**src/rtl/serial_subtractor.sv**
```systemverilog
// Bit-serial WIDTH-bit subtractor: diff = a - b - bw_in, one bit per clock, LSB first.
// Start/done handshake; diff and bw_out are held until the next operation completes.
// Optional: define SERIAL_SUB_OVF_EN to add the two's-complement overflow output ovf.
module serial_subtractor #(
  parameter int unsigned WIDTH = 8
) (
  input  logic             clk,
  input  logic             rst,
  input  logic             start,
  input  logic [WIDTH-1:0] a,
  input  logic [WIDTH-1:0] b,
  input  logic             bw_in,
  output logic             busy,
  output logic             done,
  output logic [WIDTH-1:0] diff,
  output logic             bw_out
`ifdef SERIAL_SUB_OVF_EN
  ,
  output logic             ovf
`endif
);

  localparam int unsigned CntW = $clog2(WIDTH + 1);

  typedef enum logic [1:0] {StIdle, StRun, StDone} state_e;

  state_e            state_q, state_d;
  logic [WIDTH-1:0]  a_q, a_d;
  logic [WIDTH-1:0]  b_q, b_d;
  logic [WIDTH-1:0]  res_q, res_d;
  logic [CntW-1:0]   cnt_q, cnt_d;
  logic              br_q, br_d;
  logic [WIDTH-1:0]  diff_q, diff_d;
  logic              bw_out_q, bw_out_d;

  // Single full-subtractor cell working on the current LSBs.
  logic bit_d, bit_br;
  assign bit_d  = a_q[0] ^ b_q[0] ^ br_q;
  assign bit_br = (~a_q[0] & b_q[0]) | (~(a_q[0] ^ b_q[0]) & br_q);

`ifdef SERIAL_SUB_OVF_EN
  // Operand sign bits are kept separately because the shift registers lose them.
  logic a_msb_q, a_msb_d;
  logic b_msb_q, b_msb_d;
  logic ovf_q, ovf_d;
`endif

  // Next-state, datapath shifting and completion capture.
  always_comb begin
    state_d  = state_q;
    a_d      = a_q;
    b_d      = b_q;
    res_d    = res_q;
    cnt_d    = cnt_q;
    br_d     = br_q;
    diff_d   = diff_q;
    bw_out_d = bw_out_q;
`ifdef SERIAL_SUB_OVF_EN
    a_msb_d  = a_msb_q;
    b_msb_d  = b_msb_q;
    ovf_d    = ovf_q;
`endif
    unique case (state_q)
      StIdle: begin
        if (start) begin
          a_d     = a;
          b_d     = b;
          br_d    = bw_in;
          cnt_d   = '0;
          state_d = StRun;
`ifdef SERIAL_SUB_OVF_EN
          a_msb_d = a[WIDTH-1];
          b_msb_d = b[WIDTH-1];
`endif
        end
      end
      StRun: begin
        res_d = {bit_d, res_q[WIDTH-1:1]};
        a_d   = a_q >> 1;
        b_d   = b_q >> 1;
        br_d  = bit_br;
        cnt_d = cnt_q + CntW'(1);
        if (cnt_q == CntW'(WIDTH - 1)) begin
          diff_d   = {bit_d, res_q[WIDTH-1:1]};
          bw_out_d = bit_br;
          state_d  = StDone;
`ifdef SERIAL_SUB_OVF_EN
          // The last processed bit becomes the result MSB.
          ovf_d    = (a_msb_q ^ b_msb_q) & (a_msb_q ^ bit_d);
`endif
        end
      end
      StDone: begin
        state_d = StIdle;
      end
      default: begin
        state_d = StIdle;
      end
    endcase
  end

  // State and datapath registers with synchronous reset.
  always_ff @(posedge clk) begin
    if (rst) begin
      state_q  <= StIdle;
      a_q      <= '0;
      b_q      <= '0;
      res_q    <= '0;
      cnt_q    <= '0;
      br_q     <= 1'b0;
      diff_q   <= '0;
      bw_out_q <= 1'b0;
`ifdef SERIAL_SUB_OVF_EN
      a_msb_q  <= 1'b0;
      b_msb_q  <= 1'b0;
      ovf_q    <= 1'b0;
`endif
    end else begin
      state_q  <= state_d;
      a_q      <= a_d;
      b_q      <= b_d;
      res_q    <= res_d;
      cnt_q    <= cnt_d;
      br_q     <= br_d;
      diff_q   <= diff_d;
      bw_out_q <= bw_out_d;
`ifdef SERIAL_SUB_OVF_EN
      a_msb_q  <= a_msb_d;
      b_msb_q  <= b_msb_d;
      ovf_q    <= ovf_d;
`endif
    end
  end

  // Handshake flags decode directly from the state.
  always_comb begin
    busy = (state_q == StRun);
    done = (state_q == StDone);
  end

  assign diff   = diff_q;
  assign bw_out = bw_out_q;
`ifdef SERIAL_SUB_OVF_EN
  assign ovf    = ovf_q;
`endif

endmodule

```
**config.mk**
```make
export PLATFORM = asap7
export DESIGN_NAME = serial_subtractor
export DESIGN_NICKNAME = d
export VERILOG_FILES = /design/src/rtl/serial_subtractor.sv
export SDC_FILE = /design/constraint.sdc
export NUM_CORES = 1
export LEC_CHECK = 0
export BUFFER_PORTS_ARGS = -buffer_cell BUFx2_ASAP7_75t_R
export CAP_MARGIN = 20
export CORE_ASPECT_RATIO = 1.5
export CORE_UTILIZATION = 55
export CORNER = BC
export DETAILED_ROUTE_END_ITERATION = 8
export PLACE_DENSITY_LB_ADDON = 0.2
export SLEW_MARGIN = 40
export SYNTH_ARGS = -nofsm -noshare
export SYNTH_HDL_FRONTEND = slang
export SYNTH_SLANG_ARGS = --single-unit
```
**constraint.sdc**
```tcl
# times in ps, capacitances in fF
create_clock -name clk -period 290 [get_ports clk]
set_input_delay 29 -clock clk [delete_from_list [all_inputs] [get_ports clk]]
set_output_delay 29 -clock clk [all_outputs]
set_load 5 [all_outputs]
```
After elaboration in Yosys (flattened, before gate mapping)

Index checks and enable logic that the tools add are counted.
Widths: inputs -> output; s select.

Flip-flop bits (word level): 40
Output and inout bits: 11
Word-level logic and storage cells: 37

Add/subtract/negate cells: 1
Equality and inequality tests: 5
Muxes and demuxes: 11
Bitwise logic cells: 7
Reduce and logical (&&, ||, !) cells: 5

Operators by type and width:

| kind                | number |
|---|---|
| $pmux 8 s2          | 2 |
| $mux 8              | 2 |
| $pmux 4 s2          | 1 |
| $reduce_and 2->1    | 3 |
| $add 4x1->4 const B | 1 |
| $eq 4x3->1 const B  | 1 |
| $mux 2              | 2 |
| $mux 4              | 1 |
| $pmux 2 s2          | 1 |
| $and 1x1->1         | 2 |
| $eq 2x1->1 const B  | 1 |
| $eq 2x2->1 const B  | 1 |
| $logic_not 2->1     | 1 |
| $ne 2x1->1 const B  | 1 |
| $ne 2x2->1 const B  | 1 |
| $not 1->1           | 2 |
| $pmux 1 s2          | 1 |
| $reduce_bool 2->1   | 1 |
| $xor 1x1->1         | 2 |
| $mux 1              | 1 |
| $or 1x1->1          | 1 |

Logic depth before layout (Yosys ltp)

Gate-level depths: netlist (run 1).

Depth in word-level cells: 5
Gate-level depth with buffers: 6

Least setup slack after synthesis (run 1)

OpenSTA, ideal clock, no wires.

Path type: register to register
Start: register cnt_q[0]
End: register cnt_q[3]
Arrival: 158.9 ps
Required time: 274.7 ps
Setup slack: 115.8 ps
Stages on the path, launching flop included: 6
Buffers on the path: 1
Clock period less this slack: 174.2 ps
Cells stage by stage: DFFHQNx1 -> OR3x1 -> OR4x1 -> BUFx6f -> OA211x2 -> NOR2x2

Cells in the longest elaborated chain, start to end: 2

RTL lines:

| item                   | line | RTL |
|---|---|---|
| start, declared        | 31   | `logic [CntW-1:0] cnt_q, cnt_d;` |
| start signal, assigned | 123  | `cnt_q <= cnt_d;` |
| $add 4x1->4            | 82   | `cnt_d = cnt_q + CntW'(1);` |
| $pmux 4 s2             | 63   | `unique case (state_q)` |

No other way between the ends.
A chain may end at the register's enable or synchronous reset.

Final worst setup path (run 1)

Start: register state_q[0]
End: output port busy

Cells in the longest elaborated chain, start to end: 1

RTL lines:

| item                   | line | RTL |
|---|---|---|
| start, declared        | 27   | `state_e state_q, state_d;` |
| start signal, assigned | 105  | `state_q <= StIdle;` |
| start signal, assigned | 119  | `state_q <= state_d;` |
| $eq 2x1->1             | 137  | `busy = (state_q == StRun);` |
| end, declared          | 13   | `output logic busy,` |

No other way between the ends.

==> impl_metrics.toml, run 1 <==
[routing]
drc = 0
wl_m4_um = 34
wl_m3_um = 219
ant_nets = 0
first_pass_iters = 2
routed_via_density = 6.23
avgRoutedWirePerCell_um = 1.51
wl_m2_um = 143
drtIter0Drc = 43
postRouteWirelength_um = 416
routed-via-count = 1713

[critical_path]
crit_path_start_kind = "register"
cp.required_ps = 261
crit_fanout = 16
critical_path_class = "register to output port"
cp-end-kind = "output port"
arrival_ps = 234
rr_worst_depth = 5

[synthesis]
yosys.area_share.adder = 0.00786
synth_compound_area_frac = 0.320
synth_comb_area_leader = "compound AO/OA/AOI/OAI gates"
yosysWarnings = 1
synth_xor_area_frac = 0
yosys.cell_types.count = 22
synth_cells = 187
synth-seq-area-share = 0.438
synth-simple-area-share = 0.144
synth_fp_nets = 208
synth.avg_cell_area_um2 = 0.139
netlist_area_um2 = 26.0
synth-seq-cells = 39

[die]
rows = 30
die_w_um = 7.61
core-area_um2 = 45.1
initial_core_util = 0.577
dieArea_um2 = 79.3
die_h_um = 10.4
pin_count = 31

[sta]
finalMaxSlewViolations = 0
finalSetupTns_ps = 0
hold_violations = 0
grt_setup_unrepaired = "no"
tightest_slew_ps = 121
fmax_mhz = 3800
min_period_over_period = 0.907
min_period_ps = 263
slew_headroom = 0.623
setup_violations = 0
clock_skew_ps = 3.21

[pwr]
cellLeakagePower_nw = 16.0
vdd_drop_max_mv = 5.22
p_total_uw = 394
power_density_nw_per_um2 = 13200

[layout]
area_growth_pct = 14.8
num_antenna_cells = 0
drive_above_1_share = 0.386
nets = 235

[worst_hold_path]
hold_depth = 3
hold_class = "input pin to register"

[clock_network]
cts_resized = 0
cts.sink_count = 39
cts_setup_buffers = 0
cts-buffers-inserted = 5
cts_tree = "built"
ctsHoldBuffers = 0
root_buffer = "BUFx2"
clk_path_buf_depth = 2
cts.clk_slew.worst_paths_ps = 25
clk_latency_ps = 39
htree_levels = 2

[grt]
grt_pass1_vias = 1651
grt_pass1_wl_um = 713
gr-total-overflow = 0
grt_max_degree = 22
grt_usage = 0.0680

[placement]
hpwl_um = 311
io_buffers = 30
place_congestion = 0.524

[status]
status = "finished clean"

[flow_run]
maxCapViolCount = 0
[layout by cell type (no fill, tap or decap), types with 3 or more instances in the layout]
master	n
AOI221x1	14
DFFHQNx1	39
NOR2x1	3
NAND2x1	23
OR3x1	5
OA21x2	16
BUFx2	36
OA211x2	20
AND2x2	4
BUFx3	4
AO21x1	8
INVx1	28
[critical path, stage by stage (launching register included)]
cell and delay [ps]:
DFFHQNx1 65, INVx1 42, NAND2x1 21, BUFx3 27, INVx1 14, BUFx2 22
[cell families after synthesis]
kind of cell,after synthesis
AOI/OAI and AO/OA,64
buffers and inverters,42
and+or+nand+nor,41
DFF,39
adders and majority gates,1
[where the power goes]
group          switching, mW  internal (mW)  leakage (nW)
combinational         0.0324         0.0296          9.21
clock                 0.0644         0.0442         0.435
sequential           0.00798          0.215          6.33
total                  0.105          0.289          16.0
[per-layer routing]
metal | up-vias | GRT usage | part of all wire
M4 | 20 | 0.0332 | 0.082
M5 | 0 | 0.0280 | 0.043
M7 | - | 0 | 0
M3 | 79 | 0.140 | 0.53
M6 | 0 | 0 | 0
M2 | 915 | 0.131 | 0.34
M1 | 699 | - | -
[per-stage QoR]
stage | instance area (um2) | hold WS, ps | utilization | worst slack [ps] | instances
floorplan | 26.0 | 37.2 | - | 116 | 187
global placement | 29.1 | 40.1 | 0.647 | 63.3 | 267
detailed placement | 29.1 | 40.2 | 0.647 | 60.8 | 267
CTS | 29.8 | 7.02 | 0.662 | 29.7 | 275
global route | 29.8 | 5.53 | 0.662 | 17.0 | 275
finish | 29.8 | 7.49 | 0.662 | 27.0 | 275
[registers in the layout, summed over array words and instances, names as in the netlist]
| signal | count |
|---|---|
| br_q | 1 |
| cnt_q | 4 |
| b_q | 8 |
| bw_out | 1 |
| state_q | 2 |
| res_q | 7 |
| a_q | 8 |
| diff | 8 |
[synth_stat cells (all sizes together)]
master,number,area [um2]
AND2,4,0.350
AND3,2,0.175
AO21,8,0.700
AO22,2,0.262
AO32,1,0.117
AOI211,1,0.175
AOI221,14,2.86
BUF,14,1.12
DFFHQN,39,11.4
FA,1,0.204
INV,28,1.22
NAND2,23,2.01
NAND3,1,0.160
NOR2,4,0.408
OA21,16,1.63
OA211,20,2.33
OAI21,2,0.233
OR3,5,0.437
OR4,2,0.204
[final cells by class]
class / instances / area, um2
Clock buffer: 8 / 0.671
Fill cell: 232 / 15.2
Inverter: 28 / 1.22
Multi-Input combinational cell: 106 / 12.3
Sequential cell: 39 / 11.4
Tap cell: 60 / 1.75
Timing Repair Buffer: 34 / 2.54
[worst paths after layout]
check	from	endpoint	slack, ps
max	state_q[0]	busy	27
min	b[4]	b_q[4]	7
min reg2reg	a_q[4]	a_q[4]	41
max reg2reg	state_q[1]	cnt_q[3]	57
Power figures use the tool's default switching activity.
==> run 2: changes to the inputs <==
--- a/config.mk
+++ b/config.mk
@@ -7,7 +7,7 @@
 export LEC_CHECK = 0
 export BUFFER_PORTS_ARGS = -buffer_cell BUFx2_ASAP7_75t_R
 export CAP_MARGIN = 20
-export CORE_ASPECT_RATIO = 1.5
+export CORE_ASPECT_RATIO = 0.6
 export CORE_UTILIZATION = 55
 export CORNER = BC
 export DETAILED_ROUTE_END_ITERATION = 8
==> run 2 against run 1 <==
  * Critical path depth is 1 lower
  * Setup slack worse by 5.4 ps
  * Cell area is 2.0% lower
  * Register-to-register slack worse by 7 ps
  * Die area is 0.44% higher
  * Sequential power hardly changed
  * Power is 2.9% higher
  * Maximum frequency is 2.0% lower
  * Via count is 3.0% higher
  * First-iteration DRC count is 40% higher
  * Non-clock buffer count is 1 lower
  * Critical endpoint unchanged
==> impl_metrics.toml, run 2 (synthesis gave the netlist of run 1 again) <==
[critical_path]
crit_path_start_kind = "register"
arrival_ps = 239
critical_path_class = "register to output port"
crit_fanout = 11
cp.required_ps = 261
cp-end-kind = "output port"

[sta]
setup_violations = 0
tightest_slew_ps = 120
slew_headroom = 0.626
fmax_mhz = 3720
hold_violations = 0
finalSetupTns_ps = 0
min_period_over_period = 0.926
finalMaxSlewViolations = 0
hold_ws_ps = 8.02
min_period_ps = 268
fin_ws_ps = 21.5
grt_setup_unrepaired = "no"
clock_skew_ps = 3.39

[layout]
final_cell_count_no_fill = 252
nets = 234
fin_util = 0.647
mostFrequentLayoutCells = "39 x DFFHQNx1, 37 x BUFx2, 28 x INVx1"
area_growth_pct = 12.5
final_area_um2 = 29.2
num_antenna_cells = 0
drive_above_1_share = 0.383
final_common_cell = "DFFHQNx1"

[die]
pin_count = 31
dieArea_um2 = 79.6
core-area_um2 = 45.2
die_h_um = 7.32
initial_core_util = 0.575
rows = 19
die_w_um = 10.9

[clock_network]
clk_latency_ps = 38
htree_levels = 2
cts.sink_count = 39
clk_path_buf_depth = 2
cts.clk_slew.worst_paths_ps = 26
cts_resized = 0
cts-buffers-inserted = 5
cts_tree = "built"
ctsHoldBuffers = 0
root_buffer = "BUFx2"
cts_setup_buffers = 0

[pwr]
intPower_uw = 300
switching_share = 0.259
cellLeakagePower_nw = 16.1
combPwrFrac = 0.154
p_sw_uw = 105
power_density_nw_per_um2 = 13900
clock_power_share = 0.295
p_total_uw = 405
vdd_drop_max_mv = 4.07
seqPwrFrac = 0.551

[routing]
wl_m3_um = 201
drc = 0
drtIter0Drc = 60
postRouteWirelength_um = 448
routed_via_density = 7.00
avgRoutedWirePerCell_um = 1.78
ant_nets = 0
top_layer_used = "M5"
routed-via-count = 1765
wl_m4_um = 41
first_pass_iters = 2
wl_m2_um = 192

[placement]
dpl_worst_slack_ps = 60.2
dp.cells = 244
io_buffers = 30
place_congestion = 0.509
hpwl_um = 320
place_area_um2 = 28.5

[grt]
grt_usage = 0.0742
grt_pass1_vias = 1662
gr-total-overflow = 0
grt_max_degree = 28
grt_pass1_wl_um = 762

[status]
status = "finished clean"

[worst_hold_path]
hold_class = "input pin to register"

[flow_run]
maxCapViolCount = 0
run 2: changes by cell type in the layout (fill, tap and decap cells not counted), sizes merged:
cell and change:
BUF -1
run 2: cell type report:
| type | count | area, um2 |
|---|---|---|
| fill | 228 | 15.9 |
| multi-input combinational | 106 | 12.3 |
| clock buffer | 8 | 0.744 |
| tap | 38 | 1.11 |
| timing repair buffer | 33 | 2.51 |
| sequential | 39 | 11.4 |
| inverter | 28 | 1.22 |
run 2: power by group through the flow:
stage | Sequential, mW | Clock [mW] | Combinational, mW
after global routing | 0.224 | 0.125 | 0.0655
after detailed placement | 0.231 | 0 | 0.0622
after floorplan | 0.229 | 0 | 0.0531
after CTS | 0.223 | 0.120 | 0.0625
final | 0.223 | 0.120 | 0.0625
after global placement | 0.231 | 0 | 0.0612
run 2: final timing paths:
kind,start,endpoint,slack [ps],cells after the start
setup / recovery,state_q[0],busy,22,4
hold reg to reg,a_q[4],a_q[4],42,1
setup reg to reg,state_q[0],a_q[4],50,5
hold / removal,b[3],b_q[3],8,3
run 2: critical path: stages (launching register included):
cell,delay (ps)
DFFHQNx1,64
INVx1,42
NAND2x1,48
INVx1,19
BUFx2,25
run 2: metal layers:
layer  global-route usage  up-vias
M1                      -      697
M2                  0.173      946
M3                  0.141      105
M4                 0.0282       17
M5                 0.0193        0
M6                      0        0
M7                      0        -
==> run 3: changes to the inputs <==
--- a/config.mk
+++ b/config.mk
@@ -11,7 +11,7 @@
 export CORE_UTILIZATION = 55
 export CORNER = BC
 export DETAILED_ROUTE_END_ITERATION = 8
-export PLACE_DENSITY_LB_ADDON = 0.2
+export PLACE_DENSITY = 0.82
 export SLEW_MARGIN = 40
 export SYNTH_ARGS = -nofsm -noshare
 export SYNTH_HDL_FRONTEND = slang
==> run 3 against run 2 <==
  * Sequential share of layout area grew 0.18 points
  * Die area is the same
  * Global-route usage shrank 0.55 points
  * Critical path type is now register to register
  * Highest routed layer unchanged
==> impl_metrics.toml, run 3 (synthesis gave the netlist of run 1 again) <==
[status]
status = "finished clean"

[critical_path]
crit_path_start_kind = "register"
crit_chain = "INVx1 -> OR4x1 -> OA211x2 -> NOR2x2"
cpPeakStageDelay_ps = 76
r2r-end = "cnt_q[3]"
critPathSlowestCell = "OR4x1"
critical_path_class = "register to register"
reg2reg_from = "state_q[1]"
path_buf_inv = 1
ff2ff_setup_slack_ps = 37
cp.required_ps = 320
cp_top_family = "simple AND/OR/NAND/NOR gates"
arrival_ps = 282
crit_fanout = 20
rr_worst_depth = 4
cp-end-kind = "register"

[sta]
finalMaxSlewViolations = 0
clock_skew_ps = 3.24
setup_violations = 0
hold_violations = 0
fmax_mhz = 3960
min_period_ps = 253
grt_setup_unrepaired = "no"
hold_ws_ps = 7.20
min_period_over_period = 0.871
tightest_slew_ps = 122
slew_headroom = 0.619
finalSetupTns_ps = 0

[pwr]
cellLeakagePower_nw = 15.8
vdd_drop_max_mv = 3.75
power_density_nw_per_um2 = 13600

[worst_hold_path]
hp-start = "b[2]"
whs_endpoint = "b_q[2]"
hold_class = "input pin to register"
hold_depth = 3

[clock_network]
cts_tree = "built"
cts-buffers-inserted = 5
cts_resized = 0
cts_setup_buffers = 0
cts.clk_slew.worst_paths_ps = 26
ctsHoldBuffers = 0
root_buffer = "BUFx2"
htree_levels = 2
clk_latency_ps = 38
cts.sink_count = 39
clk_path_buf_depth = 2

[placement]
io_buffers = 30
place_congestion = 0.519
hpwl_um = 310
dp.cells = 244

[layout]
area_growth_pct = 12.0
final_common_cell = "DFFHQNx1"
num_antenna_cells = 0
nets = 234
mostFrequentLayoutCells = "39 x DFFHQNx1, 36 x BUFx2, 28 x INVx1"
drive_above_1_share = 0.383
final_cell_count_no_fill = 252

[grt]
grt_pass1_vias = 1638
grt_max_degree = 29
grt_usage = 0.0687
gr-total-overflow = 0
grt_pass1_wl_um = 714

[die]
rows = 19
initial_core_util = 0.575
die_h_um = 7.32
core-area_um2 = 45.2
die_w_um = 10.9
pin_count = 31
dieArea_um2 = 79.6

[routing]
drc = 0
drtIter0Drc = 43
avgRoutedWirePerCell_um = 1.69
first_pass_iters = 2
postRouteWirelength_um = 426
ant_nets = 0
routed_via_density = 6.69
routed-via-count = 1686

[flow_run]
maxCapViolCount = 0
## run 3: area by class of cell
cell class	count	area, um2
tap	38	1.11
clock buffer	8	0.671
fill	224	16.1
multi-input combinational	106	12.3
sequential	39	11.4
timing repair buffer	33	2.45
inverter	28	1.22
## run 3: worst min-delay path, cell delays in order
cell and delay, ps:
BUFx2 11, NAND2x1 8, AOI221x1 11
## run 3: per-stage QoR
step	setup WS (ps)	utilization	instance area [um2]	power, mW
2_1_floorplan	116	-	26.0	0.282
3_3_place_gp	45.1	0.629	28.4	0.292
3_5_place_dp	39.6	0.629	28.4	0.293
4_1_cts	37.3	0.644	29.1	0.396
5_1_grt	28.7	0.644	29.1	0.405
6_report	37.3	0.644	29.1	0.395
## run 3: layer usage
metal,routed length [um],vias to the layer above,track usage
M7,0,-,0
M6,0,0,0
M5,18,0,0.0250
M4,34,22,0.0238
M3,190,81,0.125
M2,182,886,0.162
M1,-,697,-
## run 3: worst max-delay path by stage
| stage | startpoint | to | slack (ps) | cells after the start |
|---|---|---|---|---|
| 3_3_place_gp | state_q[1] | cnt_q[3] | 45 | 4 |
| 2_1_floorplan | cnt_q[0] | cnt_q[3] | 116 | 5 |
| 3_5_place_dp | state_q[1] | cnt_q[3] | 40 | 4 |
| 4_1_cts | state_q[1] | cnt_q[3] | 37 | 4 |
| 5_1_grt | state_q[1] | cnt_q[3] | 29 | 4 |
| 6_report | state_q[1] | cnt_q[3] | 37 | 4 |
## run 3: power by group
part,switching (mW),internal [mW],total [mW]
combinational,0.0325,0.0297,0.0623
sequential,0.00788,0.215,0.223
clock,0.0650,0.0442,0.109
total,0.105,0.289,0.395
